### src/rtl/mult_pkg.sv
// Shared types and constants for the mult32x32 dispatch front end.
package mult_pkg;

    localparam int MULT_W = 32;

    // One queued operand pair, as held in the operand FIFO.
    typedef struct packed {
        logic [MULT_W-1:0] a;
        logic [MULT_W-1:0] b;
    } mult_ops_t;

    // Dispatch sequencer states.
    typedef enum logic [2:0] {
        IDLE,
        ISSUE,
        WAIT_BUSY,
        WAIT_DONE,
        RESULT
    } disp_state_t;

endpackage

### src/rtl/mult32x32_dispatch_if.sv
// Bundle of the operand stream, the multiplier handshake and the result stream.
//
// Handshake rule for both streams (in_*, out_*): a transfer happens on a
// posedge where valid and ready are both 1. The producer holds valid and its
// data stable until that transfer; ready may change freely and never depends
// combinationally on valid.
interface mult32x32_dispatch_if;
    import mult_pkg::*;

    logic                  in_valid;
    logic                  in_ready;
    logic [MULT_W-1:0]     in_a;
    logic [MULT_W-1:0]     in_b;

    logic                  mult_start;
    logic [MULT_W-1:0]     mult_a;
    logic [MULT_W-1:0]     mult_b;
    logic                  mult_busy;
    logic [2*MULT_W-1:0]   mult_product;

    logic                  out_valid;
    logic                  out_ready;
    logic [2*MULT_W-1:0]   out_product;

    // Dispatch block side.
    modport slave (
        input  in_valid, in_a, in_b, mult_busy, mult_product, out_ready,
        output in_ready, mult_start, mult_a, mult_b, out_valid, out_product
    );

    // Environment side: operand source, multiplier and result sink.
    modport master (
        output in_valid, in_a, in_b, mult_busy, mult_product, out_ready,
        input  in_ready, mult_start, mult_a, mult_b, out_valid, out_product
    );

endinterface

### src/rtl/mult_op_fifo.sv
// Synchronous operand-pair FIFO. The caller only pushes when !full and only
// pops when !empty; push and pop in the same cycle are both honoured.
module mult_op_fifo
    import mult_pkg::*;
#(
    parameter int DEPTH = 4
) (
    input  logic             clk,
    input  logic             reset,
    input  logic             push,
    input  mult_ops_t        din,
    input  logic             pop,
    output mult_ops_t        dout,
    output logic             full,
    output logic             empty,
    output logic [DEPTH:0]   count
);

    localparam int PTR_W = $clog2(DEPTH);

    mult_ops_t        mem [DEPTH];
    logic [PTR_W-1:0] wptr;
    logic [PTR_W-1:0] rptr;

    // Storage write; contents need no reset because count gates every read.
    always_ff @(posedge clk) begin
        if (push) begin
            mem[wptr] <= din;
        end
    end

    // Pointers wrap naturally because DEPTH is a power of two.
    always_ff @(posedge clk) begin
        if (reset) begin
            wptr <= '0;
            rptr <= '0;
        end else begin
            if (push) begin
                wptr <= wptr + 1'b1;
            end
            if (pop) begin
                rptr <= rptr + 1'b1;
            end
        end
    end

    // Occupancy tracking; simultaneous push and pop leave it unchanged.
    always_ff @(posedge clk) begin
        if (reset) begin
            count <= '0;
        end else begin
            case ({push, pop})
                2'b10:   count <= count + 1'b1;
                2'b01:   count <= count - 1'b1;
                default: count <= count;
            endcase
        end
    end

    assign dout  = mem[rptr];
    assign full  = (count == (DEPTH+1)'(DEPTH));
    assign empty = (count == '0);

endmodule

### src/rtl/mult32x32_dispatch.sv
// Feeds operand pairs from a small FIFO to mult32x32_fast one at a time and
// returns each 64-bit product downstream, in issue order.
module mult32x32_dispatch
    import mult_pkg::*;
#(
    parameter int FIFO_DEPTH   = 4,
    parameter int BUSY_TIMEOUT = 4
) (
    input  logic                   clk,
    input  logic                   reset,
    mult32x32_dispatch_if.slave    bus,
    output disp_state_t            dbg_state,
    output logic [FIFO_DEPTH:0]    dbg_count
);

    localparam int TO_W = $clog2(BUSY_TIMEOUT + 1);

    disp_state_t      state;
    disp_state_t      state_next;
    logic             fifo_push;
    logic             fifo_pop;
    logic             fifo_full;
    logic             fifo_empty;
    mult_ops_t        fifo_din;
    mult_ops_t        fifo_head;
    logic [FIFO_DEPTH:0] fifo_count;
    logic             start;
    logic             load_result;
    logic [TO_W-1:0]  tcnt;

    // Input side: no pass-through, and nothing is accepted while in reset.
    assign bus.in_ready = !fifo_full && !reset;
    assign fifo_push    = bus.in_valid && bus.in_ready;
    assign fifo_din     = '{a: bus.in_a, b: bus.in_b};

    mult_op_fifo #(
        .DEPTH (FIFO_DEPTH)
    ) u_fifo (
        .clk   (clk),
        .reset (reset),
        .push  (fifo_push),
        .din   (fifo_din),
        .pop   (fifo_pop),
        .dout  (fifo_head),
        .full  (fifo_full),
        .empty (fifo_empty),
        .count (fifo_count)
    );

    // Sequencer state register.
    always_ff @(posedge clk) begin
        if (reset) begin
            state <= IDLE;
        end else begin
            state <= state_next;
        end
    end

    // Sequencer next-state and control strobes.
    always_comb begin
        state_next  = state;
        fifo_pop    = 1'b0;
        start       = 1'b0;
        load_result = 1'b0;
        case (state)
            IDLE: begin
                // Holding off while busy covers a multiplier still finishing
                // an op that a reset abandoned; normally busy is already low.
                if (!fifo_empty && !bus.mult_busy) begin
                    fifo_pop   = 1'b1;
                    state_next = ISSUE;
                end
            end
            ISSUE: begin
                start      = 1'b1;
                state_next = WAIT_BUSY;
            end
            WAIT_BUSY: begin
                if (bus.mult_busy) begin
                    state_next = WAIT_DONE;
                end else if (tcnt == TO_W'(BUSY_TIMEOUT - 1)) begin
                    state_next = RESULT;
                end
            end
            WAIT_DONE: begin
                if (!bus.mult_busy) begin
                    state_next = RESULT;
                end
            end
            RESULT: begin
                if (!bus.out_valid || bus.out_ready) begin
                    load_result = 1'b1;
                    state_next  = IDLE;
                end
            end
            default: state_next = IDLE;
        endcase
    end

    // Operand registers: loaded on pop, held until the next pop.
    always_ff @(posedge clk) begin
        if (reset) begin
            bus.mult_a <= '0;
            bus.mult_b <= '0;
        end else if (fifo_pop) begin
            bus.mult_a <= fifo_head.a;
            bus.mult_b <= fifo_head.b;
        end
    end

    // Bounds the wait for a busy pulse that may never come.
    always_ff @(posedge clk) begin
        if (reset) begin
            tcnt <= '0;
        end else if (state == ISSUE) begin
            tcnt <= '0;
        end else if (state == WAIT_BUSY) begin
            tcnt <= tcnt + 1'b1;
        end
    end

    // Result register; a reload in RESULT takes priority over a drain.
    always_ff @(posedge clk) begin
        if (reset) begin
            bus.out_valid   <= 1'b0;
            bus.out_product <= '0;
        end else if (load_result) begin
            bus.out_valid   <= 1'b1;
            bus.out_product <= bus.mult_product;
        end else if (bus.out_ready) begin
            bus.out_valid   <= 1'b0;
        end
    end

    assign bus.mult_start = start;
    assign dbg_state      = state;
    assign dbg_count      = fifo_count;

endmodule

### src/flat_wrapper.sv
// flat-port wrapper written by rule: the top's interface ports become plain ports
module mult32x32_dispatch_flat import mult_pkg::*;
#(
    parameter int FIFO_DEPTH   = 4,
    parameter int BUSY_TIMEOUT = 4
)
  (clk, reset, dbg_state, dbg_count, bus_in_valid, bus_in_a, bus_in_b, bus_mult_busy, bus_mult_product, bus_out_ready, bus_in_ready, bus_mult_start, bus_mult_a, bus_mult_b, bus_out_valid, bus_out_product);
  mult32x32_dispatch_if bus_i ();
  input  logic clk;
  input  logic reset;
  output disp_state_t dbg_state;
  output logic [FIFO_DEPTH:0] dbg_count;
  input wire logic [$bits(bus_i.in_valid)-1:0] bus_in_valid;
  input wire logic [$bits(bus_i.in_a)-1:0] bus_in_a;
  input wire logic [$bits(bus_i.in_b)-1:0] bus_in_b;
  input wire logic [$bits(bus_i.mult_busy)-1:0] bus_mult_busy;
  input wire logic [$bits(bus_i.mult_product)-1:0] bus_mult_product;
  input wire logic [$bits(bus_i.out_ready)-1:0] bus_out_ready;
  output wire logic [$bits(bus_i.in_ready)-1:0] bus_in_ready;
  output wire logic [$bits(bus_i.mult_start)-1:0] bus_mult_start;
  output wire logic [$bits(bus_i.mult_a)-1:0] bus_mult_a;
  output wire logic [$bits(bus_i.mult_b)-1:0] bus_mult_b;
  output wire logic [$bits(bus_i.out_valid)-1:0] bus_out_valid;
  output wire logic [$bits(bus_i.out_product)-1:0] bus_out_product;
  assign bus_i.in_valid = bus_in_valid;
  assign bus_i.in_a = bus_in_a;
  assign bus_i.in_b = bus_in_b;
  assign bus_i.mult_busy = bus_mult_busy;
  assign bus_i.mult_product = bus_mult_product;
  assign bus_i.out_ready = bus_out_ready;
  assign bus_in_ready = bus_i.in_ready;
  assign bus_mult_start = bus_i.mult_start;
  assign bus_mult_a = bus_i.mult_a;
  assign bus_mult_b = bus_i.mult_b;
  assign bus_out_valid = bus_i.out_valid;
  assign bus_out_product = bus_i.out_product;
  mult32x32_dispatch #(.FIFO_DEPTH(FIFO_DEPTH), .BUSY_TIMEOUT(BUSY_TIMEOUT)) u_core (.clk(clk), .reset(reset), .bus(bus_i), .dbg_state(dbg_state), .dbg_count(dbg_count));
endmodule
### config.mk
export PLATFORM = asap7
export DESIGN_NAME = mult32x32_dispatch_flat
export DESIGN_NICKNAME = d
export VERILOG_FILES = /design/src/rtl/mult_pkg.sv /design/src/rtl/mult32x32_dispatch_if.sv /design/src/rtl/mult_op_fifo.sv /design/src/rtl/mult32x32_dispatch.sv /design/src/flat_wrapper.sv
export SDC_FILE = /design/constraint.sdc
export NUM_CORES = 1
export LEC_CHECK = 0
export BUFFER_PORTS_ARGS = -buffer_cell BUFx2_ASAP7_75t_R
export CAP_MARGIN = 30
export CORE_MARGIN = 2
export CORE_UTILIZATION = 40
export CORNER = BC
export CTS_BUF_LIST = BUFx8_ASAP7_75t_R
export DETAILED_ROUTE_END_ITERATION = 8
export MAX_ROUTING_LAYER = M5
export SLEW_MARGIN = 0
export SYNTH_ARGS = -nofsm -noshare
export SYNTH_HDL_FRONTEND = slang
export SYNTH_HIERARCHICAL = 1
export SYNTH_MINIMUM_KEEP_SIZE = 0
export SYNTH_SLANG_ARGS = --single-unit
### constraint.sdc
# times in ps, capacitances in fF
create_clock -name clk -period 340 [get_ports clk]
set_clock_uncertainty 15 [all_clocks]
set_input_delay 17 -clock clk [delete_from_list [all_inputs] [get_ports clk]]
set_output_delay 17 -clock clk [all_outputs]
set_load 5 [all_outputs]
### asap7_excerpts/config.mk
# From asap7/config.mk (excerpt)
# The design's config.mk overrides what is set with ?=.
export DONT_USE_CELLS          = *x1p*_ASAP7* *xp*_ASAP7*
export DONT_USE_CELLS          += SDF* ICG*
export IO_PLACER_H             ?= M4
export IO_PLACER_V             ?= M5
export MIN_ROUTING_LAYER       ?= M2
export MIN_CLK_ROUTING_LAYER   ?= M4
export MAX_ROUTING_LAYER       ?= M7
### asap7_excerpts/tech.lef
# From asap7/lef/asap7_tech_1x_201209.lef (excerpt)
LAYER M2
  TYPE ROUTING ;
  DIRECTION HORIZONTAL ;
  WIDTH 0.018 ;
  PITCH 0.045 0.036 ;
END M2
LAYER M3
  TYPE ROUTING ;
  DIRECTION VERTICAL ;
  PITCH 0.036 ;
  WIDTH 0.018 ;
END M3
LAYER M4
  TYPE ROUTING ;
  DIRECTION HORIZONTAL ;
  PITCH 0.048 ;
  WIDTH 0.024 ;
END M4
LAYER M5
  TYPE ROUTING ;
  DIRECTION VERTICAL ;
  PITCH 0.048 ;
  WIDTH 0.024 ;
END M5
LAYER M6
  TYPE ROUTING ;
  DIRECTION HORIZONTAL ;
  PITCH 0.064 ;
  WIDTH 0.032 ;
END M6
LAYER M7
  TYPE ROUTING ;
  DIRECTION VERTICAL ;
  PITCH 0.064 ;
  WIDTH 0.032 ;
  TYPE ROUTING ;
  DIRECTION VERTICAL ;
END M7
# From asap7/lef/asap7sc7p5t_28_R_1x_220121a.lef (excerpt)
SITE asap7sc7p5t
  CLASS CORE ;
  SIZE 0.054 BY 0.270 ;
END asap7sc7p5t
### asap7_excerpts/setRC.tcl
# From asap7/setRC.tcl (excerpt)
# kohm/um and fF/um, for estimates until the routed wires are extracted.
set_layer_rc -layer M2 -resistance 4.62311E-02 -capacitance 1.84542E-01
set_layer_rc -layer M3 -resistance 3.63251E-02 -capacitance 1.53955E-01
set_layer_rc -layer M4 -resistance 2.03083E-02 -capacitance 1.89434E-01
set_layer_rc -layer M5 -resistance 1.93005E-02 -capacitance 1.71593E-01
set_layer_rc -layer M6 -resistance 1.18619E-02 -capacitance 1.76146E-01
set_layer_rc -layer M7 -resistance 1.25311E-02 -capacitance 1.47030E-01
set_wire_rc -signal -resistance 3.23151E-02 -capacitance 1.73323E-01
set_wire_rc -clock -resistance 5.13971E-02 -capacitance 1.44549E-01
### asap7_excerpts/cells.lib
/* Excerpt of the cell library that the flow read, with its values unchanged. Cells: for some kinds
   of gate, the type with the most total area after synthesis of the first run. It also covers part
   of the worst setup path after layout of the first run. Some of that path's arcs have their delay
   table, in full. The other tables are samples, cut to their first index points. All files have the
   units and conditions of the first. Everything else is left out. */
/* asap7/lib/NLDM/asap7sc7p5t_AO_RVT_FF_nldm_211120.lib.gz */
library (asap7sc7p5t_AO_RVT_FF_nldm_211120) {
  delay_model : table_lookup;
  capacitive_load_unit (1,ff);
  leakage_power_unit : "1pW";
  time_unit : "1ps";
  voltage_unit : "1V";
  input_threshold_pct_fall : 50;
  input_threshold_pct_rise : 50;
  nom_temperature : 0;
  nom_voltage : 0.77;
  output_threshold_pct_fall : 50;
  output_threshold_pct_rise : 50;
  slew_lower_threshold_pct_fall : 10;
  slew_lower_threshold_pct_rise : 10;
  slew_upper_threshold_pct_fall : 90;
  slew_upper_threshold_pct_rise : 90;
  operating_conditions (PVT_0P77V_0C) {
    process : 1;
    temperature : 0;
    voltage : 0.77;
  }
  cell (AO21x2_ASAP7_75t_R) {
    area : 0.10206;
    leakage_power () {
      value : 117.924;
    }
    pin (Y) {
      direction : output;
      function : "(A1 * A2) + (B)";
    }
    pin (A1) {
      direction : input;
      capacitance : 0.619635;
      rise_capacitance : 0.619635;
      fall_capacitance : 0.612907;
    }
    pin (A2) {
      direction : input;
      capacitance : 0.635558;
      rise_capacitance : 0.635482;
      fall_capacitance : 0.635558;
    }
    pin (B) {
      direction : input;
      capacitance : 0.635811;
      rise_capacitance : 0.628616;
      fall_capacitance : 0.635811;
    }
  }
}
/* asap7/lib/NLDM/asap7sc7p5t_INVBUF_RVT_FF_nldm_220122.lib.gz */
library (asap7sc7p5t_INVBUF_RVT_FF_nldm_211120) {
  lu_table_template (delay_template_7x7_x1) {
    variable_1 : input_net_transition;
    variable_2 : total_output_net_capacitance;
  }
  cell (BUFx3_ASAP7_75t_R) {
    area : 0.08748;
    pin (Y) {
      direction : output;
      function : "A";
      timing () {
        related_pin : "A";
        timing_sense : positive_unate;
        timing_type : combinational;
        cell_fall (delay_template_7x7_x1) {
          index_1 ("5, 10, 20, 40, 80, 160, 320");
          index_2 ("1.44, 2.88, 5.76, 11.52, 23.04, 46.08, 92.16");
          values ( \
            "12.1753, 13.7857, 16.5021, 21.2998, 30.376, 48.2728, 83.9723", \
            "13.7892, 15.4008, 18.1104, 22.91, 31.9999, 49.9048, 85.5989", \
            "16.8735, 18.4813, 21.196, 26.0084, 35.091, 52.977, 88.6855", \
            "21.4569, 23.1935, 26.0286, 30.9357, 40.0614, 57.9568, 93.6266", \
            "27.9178, 29.7985, 32.795, 37.8172, 47.0131, 64.9496, 100.498", \
            "36.7644, 38.8452, 42.1467, 47.4446, 56.6964, 74.5096, 110.114", \
            "49.6091, 51.953, 55.6697, 61.3955, 71.0156, 88.8578, 124.479" \
          );
        }
      }
    }
    pin (A) {
      direction : input;
      capacitance : 0.693513;
      rise_capacitance : 0.693366;
      fall_capacitance : 0.693513;
    }
  }
  cell (INVx1_ASAP7_75t_R) {
    area : 0.04374;
    leakage_power () {
      value : 32.6162;
    }
    pin (Y) {
      direction : output;
      function : "!A";
    }
    pin (A) {
      direction : input;
      capacitance : 0.683716;
      rise_capacitance : 0.683678;
      fall_capacitance : 0.683716;
    }
  }
}
/* asap7/lib/NLDM/asap7sc7p5t_OA_RVT_FF_nldm_211120.lib.gz */
library (asap7sc7p5t_OA_RVT_FF_nldm_211120) {
  cell (OA211x2_ASAP7_75t_R) {
    area : 0.11664;
    leakage_power () {
      value : 109.87;
    }
    pin (Y) {
      direction : output;
      function : "(A1 * B * C) + (A2 * B * C)";
    }
    pin (A1) {
      direction : input;
      capacitance : 0.541166;
      rise_capacitance : 0.536639;
      fall_capacitance : 0.541166;
    }
    pin (A2) {
      direction : input;
      capacitance : 0.570419;
      rise_capacitance : 0.570067;
      fall_capacitance : 0.570419;
    }
    pin (B) {
      direction : input;
      capacitance : 0.437017;
      rise_capacitance : 0.437017;
      fall_capacitance : 0.430291;
    }
    pin (C) {
      direction : input;
      capacitance : 0.447261;
      rise_capacitance : 0.447261;
      fall_capacitance : 0.439142;
    }
  }
}
/* asap7/lib/NLDM/asap7sc7p5t_SIMPLE_RVT_FF_nldm_211120.lib.gz */
library (asap7sc7p5t_SIMPLE_RVT_FF_nldm_250407) {
  lu_table_template (delay_template_7x7) {
    variable_1 : input_net_transition;
    variable_2 : total_output_net_capacitance;
  }
  cell (NOR2x1_ASAP7_75t_R) {
    area : 0.08748;
    cell_leakage_power : 45.8729;
    leakage_power () {
      value : 45.8729;
    }
    pin (Y) {
      direction : output;
      function : "(!A * !B)";
      timing () {
        related_pin : "B";
        timing_sense : negative_unate;
        timing_type : combinational;
        cell_fall (delay_template_7x7) {
          index_1 ("5, 10, 20, 40, 80, 160, 320");
          index_2 ("0.72, 1.44, 2.88, 5.76, 11.52, 23.04, 46.08");
          values ( \
            "5.76459, 7.58798, 11.061, 17.8188, 31.1867, 57.8425, 111.108", \
            "7.09374, 9.07232, 12.5792, 19.3799, 32.7821, 59.4597, 112.744", \
            "8.81029, 11.4265, 15.6103, 22.5113, 35.9617, 62.696, 115.993", \
            "11.1162, 14.5169, 20.0074, 28.5541, 42.3803, 69.1332, 122.453", \
            "14.1667, 18.6409, 25.8586, 37.1815, 54.4579, 82.1005, 135.469", \
            "18.2503, 24.149, 33.5791, 48.4299, 71.3225, 106.142, 161.47", \
            "23.5388, 31.4111, 43.8414, 63.4648, 93.5587, 139.744, 209.659" \
          );
        }
      }
    }
    pin (A) {
      direction : input;
      capacitance : 1.08944;
      rise_capacitance : 1.05275;
      fall_capacitance : 1.08944;
    }
    pin (B) {
      direction : input;
      capacitance : 1.10419;
      rise_capacitance : 1.10419;
      fall_capacitance : 1.10223;
    }
  }
}
/* asap7/lib/NLDM/asap7sc7p5t_SEQ_RVT_FF_nldm_220123.lib */
library (asap7sc7p5t_SEQ_RVT_FF_nldm_220123) {
  power_lut_template (passive_power_template_7x1) {
    variable_1 : input_transition_time;
  }
  cell (DFFHQNx1_ASAP7_75t_R) {
    area : 0.2916;
    leakage_power () {
      value : 150.698;
    }
    pin (QN) {
      direction : output;
      function : "IQN";
    }
    pin (CLK) {
      direction : input;
      capacitance : 0.52201;
      rise_capacitance : 0.517449;
      fall_capacitance : 0.52201;
      internal_power () {
        when : "(!D * !QN)";
        fall_power (passive_power_template_7x1) {
          index_1 ("5, 10");
          values ( \
            "0.729938, 0.724046" \
          );
        }
      }
    }
    pin (D) {
      direction : input;
      capacitance : 0.62135;
      rise_capacitance : 0.62135;
      fall_capacitance : 0.619256;
    }
    ff (IQN,IQNN) {
      clocked_on : "CLK";
      next_state : "!D";
    }
  }
}
# Use of the excerpt's cells after synthesis of the first run
# lib_cell count total_area_um2
set synth_cells_by_type {}
lappend synth_cells_by_type {DFFHQNx1 402 117.223}
lappend synth_cells_by_type {NOR2x1 325 28.431}
lappend synth_cells_by_type {OA211x2 196 22.861}
lappend synth_cells_by_type {AO21x2 218 22.249}
lappend synth_cells_by_type {INVx1 271 11.854}
lappend synth_cells_by_type {BUFx3 31 2.712}
lappend synth_cells_by_type {{other types (28)} 550 55.827}
lappend synth_cells_by_type {total 1993 261.157}

# Slew, load and delay along the final worst setup path of the first run
# Extracted parasitics: loads include the wires, and delays are computed at the effective capacitance, not at the whole load.
dict set report layout_launch {
  path_kind {reg-to-reg}
  launch_clock_arrival_ps 64.6
}
# lib_cell pins edge_in_out input_wire_delay_ps in_slew_ps output_load_fF arc_delay_ps out_arrival_ps
set layout_arcs {}
lappend layout_arcs {DFFHQNx1 CLK->QN rise->fall 0.0 11.2 6.34 53.6 118.2}
lappend layout_arcs {INVx3 A->Y fall->rise 0.3 42.1 3.91 14.5 133.0}
lappend layout_arcs {AND5x1 D->Y rise->rise 0.3 18.2 1.18 32.1 165.4}
lappend layout_arcs {NOR2x1 B->Y rise->fall 0.1 15.2 1.22 9.6 175.1}
lappend layout_arcs {AND2x2 B->Y fall->fall 0.1 12.3 2.09 17.2 192.4}
lappend layout_arcs {BUFx3 A->Y fall->fall 0.1 9.0 9.62 20.1 212.7}
lappend layout_arcs {AND3x4 A->Y fall->fall 1.7 21.3 35.93 34.5 248.8}
lappend layout_arcs {BUFx6f A->Y fall->fall 18.2 77.8 18.59 31.4 298.4}
lappend layout_arcs {NOR2x1 B->Y fall->rise 7.7 33.6 0.70 10.6 316.7}
lappend layout_arcs {AO21x2 B->Y rise->rise 0.0 13.4 0.65 13.0 329.7}
lappend layout_arcs {BUFx2 A->Y rise->rise 0.1 6.8 0.70 12.2 342.0}
dict set report layout_path_end {
  arrival_time_ps 342.0
  required_time_ps 382.2
  path_slack_ps 40.1
}

==> results.ini, run 1 <==
[critical_path]
cp-end-kind = register
worstPathMaxFanout = 29
r2r-end = u_core/u_fifo/mem[3][41]
required_ps = 382
start_kind = register
max_stage_delay_ps = 54
critPathKind = register to register
cp.buffers_inverters = 4
r2r_cells = 10
r2r_start = u_core/u_fifo/count[2]
r2r_setup_slack_ps = 40
crit_arrival_ps = 342
path_delay_family = simple AND/OR/NAND/NOR gates
path_common_cell = NOR2x1
slowest_stage = DFFHQNx1
worstPathCellList = INVx3, AND5x1, NOR2x1, AND2x2, BUFx3, AND3x4, BUFx6f, NOR2x1, AO21x2, BUFx2

[placement]
gp_congestion = 0.5714
dp_cells = 2409
dpl.hpwl_um = 3744
numPortBuffers = 271

[layout]
syn_to_final_growth_pct = 28.20
antenna_cells = 0
instances_no_fill = 3134
nFillCells = 3163
post-route-util_pct = 51.76
drive_gt1_share_pct = 53.42
nNetsFinal = 2994
multi_input_area_um2 = 112.8
final-seq-area_um2 = 117.3

[synth]
synth_top_cell_area_share_pct = 44.89
synth_ff_type = DFFHQNx1
yosysSeqAreaShare_pct = 44.89
ys_ff_latch = 402
avgSynthCellArea_um2 = 0.1310
yosysUniqueCellTypes = 34
yosysTopAreaCell = DFFHQNx1
yosys-top-cells-area = DFFHQNx1, NOR2x1, OA211x2
netlist_instances = 1993
yosys_warnings = 34
async_flop_share_pct = 0
syn-num-nets = 2127
syn-cell-area_um2 = 261.2
synth_common_cells = DFFHQNx1, NOR2x1, INVx1
synth_most_common_cell = DFFHQNx1

[power]
irDropWorstVdd_mv = 6.349
p_leak_nw = 212.3
cellPowerDensity_mw_per_mm2 = 24890

[grt]
overflow = 0
grt_max_degree = 71
grt_pass1_vias = 18120
grt_util_all_layers_pct = 10.37
grt_pass1_wl_um = 9225

[hold_path]
min_to = u_core/bus.out_product[51]
hold-path-cell-count = 6
min_path_type = primary input to register
hp-start = bus_mult_product[51]

[clock_network]
cts_setup_buffers = 0
cts_buffer_depth = 3
clock_latency_ps = 66
cts_root_buf = BUFx8
cts.sinks = 402
htreeDepth = 2
cts_tree = built
cts_buffers = 48
clk_pin_slew_ps = 12

[run]
cap_viol_max_count = 0

[detailed_routing]
wire_per_inst_um = 2.001
drc_errors = 0
drt_iter0_drc = 471
wl_um = 6271
drt-pass1-iter-count = 4
via_per_inst = 6.275
dr_total_vias = 19670
detail-route-antenna-nets = 0

[timing]
worstMarginPinSlew_ps = 163.9
min_period_over_period_pct = 88.20
fin_crit_ps = 299.9
fmax_ghz = 3.335
finalHoldViolations = 0
drv_slew = 0
setup_tns_ps = 0
slew-limit-headroom_pct = 48.79
rsz0062_at_grt = false
setup_violations = 0

[die]
die_w_um = 29.55
core_area_um2 = 646.9
io_pins = 272
initial_core_util_pct = 40.37
rows = 94
die_h_um = 29.55
die-area_um2 = 873.3

[outcome]
status = completed

flip-flops by register name, summed over array words and instances, names as in the netlist, named ones only:
name	count
u_core/bus.mult_a	32
u_core/u_fifo/rptr	2
u_core/bus.out_product	64
u_core/u_fifo/mem	256
u_core/bus.out_valid	1
u_core/u_fifo/count	5
u_core/dbg_state	3
u_core/tcnt	3
u_core/bus.mult_b	32
u_core/u_fifo/wptr	2
worst reg2reg max path: stages (launching register included):
cell and delay (ps):
DFFHQNx1 54, INVx3 15, AND5x1 32, NOR2x1 10
AND2x2 17, BUFx3 20, AND3x4 36, BUFx6f 50
NOR2x1 18, AO21x2 13, BUFx2 12
cell type report:
class / count / share of cell area, %
clock buffer: 69 / 3.606
clock inverter: 19 / 0.2787
inverter: 278 / 3.680
multi-input combinational: 1168 / 33.70
sequential: 402 / 35.03
tap: 236 / 2.055
timing repair buffer: 962 / 21.66
stage by stage:
stage               power, mW  hold slack (ps)  worst slack, ps  instance area, um2
finish                  8.334            4.844            40.12               334.8
global route            8.600           0.6749            36.46               334.8
CTS                     8.299           -48.39            47.37               324.6
detailed placement      6.520            21.91            45.70               275.1
global placement        6.501            21.83            48.51               275.1
floorplan               6.127            5.578            19.30               261.2
routing by layer:
| layer | global-route usage (%) | wire [um] | vias to the layer above |
|---|---|---|---|
| M4 | 2.472 | 609 | 171 |
| M2 | 18.93 | 2532 | 10400 |
| M3 | 15.54 | 2924 | 924 |
| M7 | - | 0 | - |
| M6 | - | 0 | 0 |
| M1 | - | - | 8172 |
| M5 | 1.941 | 205 | 0 |
worst max path at each step:
stage / from / end / slack [ps] / cells after the start
floorplan: u_core/u_fifo/count[2] / u_core/u_fifo/count[4] / 19 / 13
global placement: u_core/u_fifo/count[2] / u_core/u_fifo/count[4] / 49 / 12
detailed placement: u_core/u_fifo/count[2] / u_core/u_fifo/count[4] / 46 / 12
CTS: u_core/u_fifo/count[2] / u_core/u_fifo/mem[3][62] / 47 / 10
global route: u_core/u_fifo/count[2] / u_core/u_fifo/mem[3][60] / 36 / 10
finish: u_core/u_fifo/count[2] / u_core/u_fifo/mem[3][41] / 40 / 10
logic make-up after synthesis:
kind of cell | synth area share, %
xor gates and xnor gates | 0.3126
buffers and inverters | 11.92
DFF | 44.89
and+or+nand+nor | 19.23
AOI/OAI and AO/OA | 23.57
adders and majority gates | 0.07816
placed cells by master, fill, tap and decap left out, drive strengths merged, types with 3 or more instances in the layout:
master,count
OA211,196
BUF,1031
XNOR2,4
OAI21,3
OR2,64
AND3,15
NOR2,325
NAND2,134
AND2,8
AO21,388
OA21,5
OR3,8
DFFHQN,402
OR4,4
INV,297
power breakdown:
part | internal [mW] | switching, mW | total, mW
Clock | 0.924 | 0.660 | 1.58
Combinational | 1.81 | 1.46 | 3.27
Sequential | 3.00 | 0.474 | 3.48
repair_timing:
item / 4_1_cts / 5_1_grt
endpoints found under the setup margin: 0 / 0
endpoints found under the hold margin: 338 / 110
hold buffers: 500 / 136
gates resized for setup: 0 / 0
(Power assumes the default switching activity.)
==> inputs of run 2 (changes only) <==
CORE_UTILIZATION = 59   (was 40)
PLACE_DENSITY = 0.83   (was not set)
==> run 2 against run 1 <==
  * Worst hold slack worse by 0.70 ps
  * Sequential share of layout area is 0.84 points higher
  * Combinational power is 1% higher
  * Global-route usage is 4.1 points higher
  * Fmax is 4.7% lower
  * Critical path type unchanged
  * Largest cell class unchanged
  * Largest power group unchanged
==> results.ini, run 2 (synthesis gave the netlist of run 1 again) <==
[outcome]
status = completed  ; unchanged

[clock_network]
htreeDepth = 2  ; unchanged
cts-resized-gates = 0  ; unchanged
cts.sinks = 402  ; unchanged
clk_pin_slew_ps = 12  ; about the same
cts_root_buf = BUFx8  ; unchanged
cts_buffers = 45  ; was 48
clock_latency_ps = 65  ; was 66 ps
cts_buffer_depth = 3  ; unchanged
cts_tree = built  ; unchanged

[placement]
placed_area_um2 = 271.9  ; was 275.1 um2
dp_cells = 2320  ; was 2,409
gp_congestion = 0.5966  ; was 0.5714
pre_cts_slack_ps = 43.92  ; was 45.70 ps
numPortBuffers = 271  ; unchanged
dpl.hpwl_um = 3512  ; was 3744 um

[layout]
final_common_cell = BUFx2  ; unchanged
post-route-util_pct = 75.05  ; was 51.76%
antenna_cells = 0  ; unchanged
largest_reg_flops = 256  ; unchanged
nNetsFinal = 2947  ; was 2,994
design_area_um2 = 326.9  ; was 334.8 um2
instances_no_fill = 2996  ; was 3,134
drive_gt1_share_pct = 52.39  ; was 53.42%
largest_register = u_core/u_fifo/mem  ; unchanged
syn_to_final_growth_pct = 25.17  ; was 28.20%
reg_top3 = u_core/u_fifo/mem: 256 flops, u_core/bus.out_product: 64 flops  ; unchanged
nFillCells = 1776  ; was 3,163
mostFrequentLayoutCells = BUFx2, DFFHQNx1, NOR2x1, INVx1, AO21x2  ; unchanged

[grt]
grt_max_degree = 71  ; unchanged
grt_pass1_wl_um = 9240  ; was 9225 um
overflow = 0  ; unchanged
grt_util_all_layers_pct = 14.44  ; was 10.37%
grt_pass1_vias = 18350  ; was 18,120

[power]
irDropWorstVdd_mv = 8.777  ; was 6.349 mV
cellPowerDensity_mw_per_mm2 = 25100  ; was 24,890 mW/mm2
p_leak_nw = 207.1  ; was 212.3 nW
power.total_mw = 8.204  ; was 8.334 mW

[critical_path]
start_kind = register  ; unchanged
required_ps = 380  ; was 382 ps
path_delay_family = simple AND/OR/NAND/NOR gates  ; unchanged
cp-end-kind = register  ; unchanged
critPathKind = register to register  ; unchanged
slowest_stage = DFFHQNx1  ; unchanged
max_stage_delay_ps = 55  ; was 54 ps
worstPathMaxFanout = 34  ; was 29
crit_arrival_ps = 355  ; was 342 ps
cp.buffers_inverters = 4  ; unchanged
worstPathCellList = INVx3, AND5x1, NOR2x1, AND2x2, BUFx3, AND3x4, BUFx6f, NOR2x1, AO21x1, BUFx2  ; was INVx3, AND5x1, NOR2x1, AND2x2, BUFx3, AND3x4, BUFx6f, NOR2x1, AO21x2, BUFx2
path_common_cell = NOR2x1  ; unchanged

[detailed_routing]
via_per_inst = 6.846  ; was 6.275
drc_errors = 0  ; unchanged
drt_iter0_drc = 592  ; was 471
detail-route-antenna-nets = 0  ; unchanged
drt-pass1-iter-count = 4  ; unchanged
wl_um = 6585  ; was 6271 um
dr_total_vias = 20510  ; was 19,670
wire_per_inst_um = 2.198  ; was 2.001 um

[timing]
rsz0062_at_grt = false  ; unchanged
setup_tns_ps = 0  ; unchanged
drv_slew = 0  ; unchanged
finalHoldViolations = 0  ; unchanged
worstMarginPinSlew_ps = 151.2  ; was 163.9 ps
min_period_over_period_pct = 92.52  ; was 88.20%
slew-limit-headroom_pct = 52.76  ; was 48.79%
whs_ps = 4.146  ; was 4.844 ps
setup_violations = 0  ; unchanged
fmax_ghz = 3.179  ; was 3.335 GHz
fin_crit_ps = 314.6  ; was 299.9 ps
setup_slack_ps = 25.42  ; was 40.12 ps

[die]
rows = 77  ; was 94
die_h_um = 25.04  ; was 29.55 um
io_pins = 272  ; unchanged
core_area_um2 = 435.6  ; was 646.9 um2
die-area_um2 = 626.9  ; was 873.3 um2
initial_core_util_pct = 59.95  ; was 40.37%
die_w_um = 25.04  ; was 29.55 um

[hold_path]
min_path_type = primary input to register  ; unchanged

[run]
cap_viol_max_count = 0  ; unchanged

-- run 2: what timing repair did --
| action | CTS | global route |
|---|---|---|
| setup buffers | 0 | 0 |
| hold buffers | 480 | 119 |
| hold endpoints to repair | 337 | 93 |
-- run 2: report_power, final --
part | total, mW | switching (mW) | internal (mW) | leakage, nW
Combinational | 3.31 | 1.50 | 1.81 | 137
Sequential | 3.49 | 0.487 | 3.00 | 61.4
Clock | 1.41 | 0.631 | 0.779 | 9.15
Total | 8.20 | 2.61 | 5.59 | 207
-- run 2: final timing paths --
check	start	end	slack (ps)	cells after the start
worst min-delay path	bus_in_a[31]	u_core/u_fifo/mem[3][63]	4	6
worst min register to register	u_core/u_fifo/rptr[1]	register	34	2
worst max register to register	u_core/u_fifo/count[2]	u_core/u_fifo/mem[3][59]	25	10
worst max-delay path	u_core/u_fifo/count[2]	u_core/u_fifo/mem[3][59]	25	10
-- run 2: cell type report --
class	count	area [um2]	share of cell area [%]
sequential	402	117.3	35.87
inverter	278	12.31	3.764
timing repair buffer	918	69.08	21.13
tap	154	4.491	1.374
multi-input combinational	1168	112.8	34.51
clock inverter	18	0.8165	0.2498
clock buffer	58	10.15	3.104
-- run 2: layer usage --
layer	GRT usage [%]	part of all wire, %	wire, um
M7	-	0	0
M6	-	0	0
M5	2.464	3.6	234
M4	2.926	12	799
M3	22.77	49	3198
M2	25.73	36	2353
-- run 2: worst min-delay path, cell delays in order --
cell	delay (ps)
BUFx2	11
BUFx2	12
BUFx2	12
BUFx2	12
BUFx2	15
AO21x1	15
==> inputs of run 3 (changes only) <==
CTS_CLUSTER_SIZE = 25   (was not set)
RECOVER_POWER = 100   (was not set)
SYNTH_HIERARCHICAL = not set   (was 1)
SYNTH_MINIMUM_KEEP_SIZE = not set   (was 0)
==> run 3 against run 2 <==
  * The run now ends with max-capacitance violations unresolved
  * Worst setup slack lost 13 ps
  * Total power decreased by 1.5%
  * Fmax shrank 3.9%
  * Flip-flop and latch count down 2
  * Clock-buffer cell count grew 1
  * Die area fell by 4.2%
  * Worst hold slack got worse by 0.61 ps
  * Combinational power is essentially flat
  * Final cell count decreased by 1.2%
  * Register-to-register slack worse by 13 ps
  * Critical path type unchanged
==> results.ini, run 3 <==
[grt]
grt_max_degree = 130  ; was 71
grt_pass1_wl_um = 9678  ; was 9240 um
m3_usage_pct = 25.45  ; was 22.77%
overflow = 0  ; unchanged
grt_util_all_layers_pct = 15.99  ; was 14.44%
grt_pass1_vias = 18660  ; was 18,350
gr-usage-m4_pct = 3.795  ; was 2.926%
use_m2_pct = 27.70  ; was 25.73%
busiest_layer = M2  ; unchanged

[clock_network]
clock_latency_ps = 65  ; about the same
cts_buffers = 46  ; was 45
cts_setup_buffers = 0  ; unchanged
cts_tree = built  ; unchanged
cts_root_buf = BUFx8  ; unchanged
cts_buffer_depth = 3  ; unchanged
htreeDepth = 2  ; unchanged
cts-resized-gates = 0  ; unchanged
clk_pin_slew_ps = 12  ; about the same
cts.sinks = 400  ; was 402

[synth]
yosysUniqueCellTypes = 28  ; was 34
ys_ff_latch = 400  ; was 402
synth_most_common_cell = DFFHQNx1  ; unchanged
yosys-top-cells-area = DFFHQNx1, OA211x2, NAND2x1  ; was DFFHQNx1, NOR2x1, OA211x2
yosysSeqAreaShare_pct = 47.03  ; was 44.89%
synth_ff_type = DFFHQNx1  ; unchanged
syn-num-nets = 2070  ; was 2,127
async_flop_share_pct = 0  ; unchanged
avgSynthCellArea_um2 = 0.1282  ; was 0.1310 um2
syn-cell-area_um2 = 248.0  ; was 261.2 um2
synth_common_cells = DFFHQNx1, INVx1, OA211x2  ; was DFFHQNx1, NOR2x1, INVx1
netlist_instances = 1935  ; was 1,993
yosysTopAreaCell = DFFHQNx1  ; unchanged
yosys_warnings = 1  ; was 34
synth_top_cell_area_share_pct = 47.03  ; was 44.89%

[power]
p_leak_nw = 207.9  ; was 207.1 nW
cellPowerDensity_mw_per_mm2 = 25040  ; was 25,100 mW/mm2
irDropWorstVdd_mv = 11.92  ; was 8.777 mV

[timing]
rsz0062_at_grt = false  ; unchanged
setup_tns_ps = 0  ; unchanged
setup_violations = 0  ; unchanged
fin_crit_ps = 327.3  ; was 314.6 ps
worstMarginPinSlew_ps = 283.2  ; was 151.2 ps
finalHoldViolations = 0  ; unchanged
drv_slew = 0  ; unchanged
fmax_ghz = 3.056  ; was 3.179 GHz
min_period_over_period_pct = 96.25  ; was 92.52%
whs_ps = 3.538  ; was 4.146 ps
slew-limit-headroom_pct = 11.51  ; was 52.76%

[layout]
drive_gt1_share_pct = 49.59  ; was 52.39%
syn_to_final_growth_pct = 30.10  ; was 25.17%
multi_input_area_um2 = 107.7  ; was 112.8 um2
final_common_cell = BUFx2  ; unchanged
nFillCells = 1586  ; was 1,776
mostFrequentLayoutCells = BUFx2, DFFHQNx1, INVx1, OA211x2, NAND2x1  ; was BUFx2, DFFHQNx1, NOR2x1, INVx1, AO21x2
final-seq-area_um2 = 116.7  ; was 117.3 um2
nNetsFinal = 2907  ; was 2,947
largest_reg_flops = 256  ; unchanged
largest_register = u_core.u_fifo.mem  ; was u_core/u_fifo/mem
antenna_cells = 0  ; unchanged
instances_no_fill = 2959  ; was 2,996
reg_top3 = u_core.u_fifo.mem: 256 flops, u_core.bus.out_product: 64 flops  ; was u_core/u_fifo/mem: 256 flops, u_core/bus.out_product: 64 flops

[placement]
dpl.hpwl_um = 3646  ; was 3512 um
gp_congestion = 0.6072  ; was 0.5966
dp_cells = 2244  ; was 2,320
numPortBuffers = 271  ; unchanged

[detailed_routing]
drc_errors = 0  ; unchanged
wl_um = 7157  ; was 6585 um
via_per_inst = 7.250  ; was 6.846
dr_total_vias = 21450  ; was 20,510
drt_iter0_drc = 469  ; was 592
detail-route-antenna-nets = 0  ; unchanged
drt-pass1-iter-count = 5  ; was 4
wire_per_inst_um = 2.419  ; was 2.198 um

[critical_path]
crit_arrival_ps = 369  ; was 355 ps
worstPathMaxFanout = 51  ; was 34
cp-end-kind = register  ; unchanged
start_kind = register  ; unchanged
critPathKind = register to register  ; unchanged
required_ps = 382  ; was 380 ps

[die]
die-area_um2 = 600.4  ; was 626.9 um2
initial_core_util_pct = 60.01  ; was 59.95%
rows = 75  ; was 77
die_h_um = 24.50  ; was 25.04 um
die_w_um = 24.50  ; was 25.04 um
io_pins = 272  ; unchanged
core_area_um2 = 413.3  ; was 435.6 um2

[hold_path]
min_path_type = primary input to register  ; unchanged

[outcome]
violations = max-capacitance violations
status = finished, violations left  ; was completed

[run]
cap_viol_max_count = 1  ; was 0

run 3: changes by cell type in the layout (fill, tap and decap cells not counted), sizes merged, moves of 5 or more:
cell / change
NAND2: +119
AND3: -5
OR2: -64
AND2: +42
OA21: +59
BUF: +25
AO21: -183
AND4: +42
NOR2: -202
INV: +10
OR3: +61
OA211: +62
run 3: layer usage:
| metal | vias up | wire length, um |
|---|---|---|
| M1 | 8055 | - |
| M5 | 0 | 314 |
| M6 | 0 | 0 |
| M3 | 1988 | 3525 |
| M7 | - | 0 |
| M4 | 293 | 1096 |
| M2 | 11120 | 2221 |
run 3: where the power goes:
group	leakage [nW]	switching, mW	internal, mW
sequential	62.6	0.409	2.95
combinational	136	1.58	1.69
clock	9.47	0.651	0.797
total	208	2.64	5.43
run 3: repair_timing:
| item | 4_1_cts | 5_1_grt |
|---|---|---|
| hold buffers | 469 | 161 |
| endpoints found under the setup margin | 0 | 0 |
| endpoints found under the hold margin | 327 | 71 |
run 3: through the flow:
step | util [%] | setup slack [ps] | area [um2] | total power [mW]
5_1_grt | 78.07 | 18.19 | 322.7 | 8.289
3_5_place_dp | 64.34 | 52.40 | 265.9 | 6.288
4_1_cts | 75.40 | 44.54 | 311.6 | 7.931
2_1_floorplan | - | 7.381 | 248.0 | 5.815
3_3_place_gp | 64.34 | 55.73 | 265.9 | 6.241
6_report | 78.07 | 12.74 | 322.7 | 8.079
run 3: worst paths after layout:
| check | slack [ps] | cells past startpoint | end | from |
|---|---|---|---|---|
| worst max-delay path | 13 | 7 | u_core.bus.out_product[30] | u_core.dbg_state[1] |
| worst min-delay path | 4 | 6 | u_core.u_fifo.mem[2][45] | bus_in_a[13] |
| worst max register to register | 13 | 7 | u_core.bus.out_product[30] | u_core.dbg_state[1] |
| worst min register to register | 30 | 2 | u_core.u_fifo.mem[3][13] | u_core.u_fifo.mem[3][13] |
run 3: cells by family after synthesis:
family | synth area share (%)
compound gates | 22.51
simple gates | 20.23
flops | 47.03
fa+ha+maj | 0.1646
xor+xnor | 0.3938
buf+inv | 9.676
run 3: layout make-up:
cell class	instances	area share (%)
sequential	400	36.16
multi-input combinational	1102	33.37
timing repair buffer	942	21.74
inverter	280	3.800
clock buffer	59	3.199
tap	150	1.356
clock inverter	26	0.3705
run 3: critical path, stage by stage, from the launching register on:
cell and delay [ps]:
DFFHQNx1 42, BUFx2 29, NAND2x1 19, OR3x2 74
BUFx6f 47, NAND2x1 13, OA211x2 22, BUFx2 14
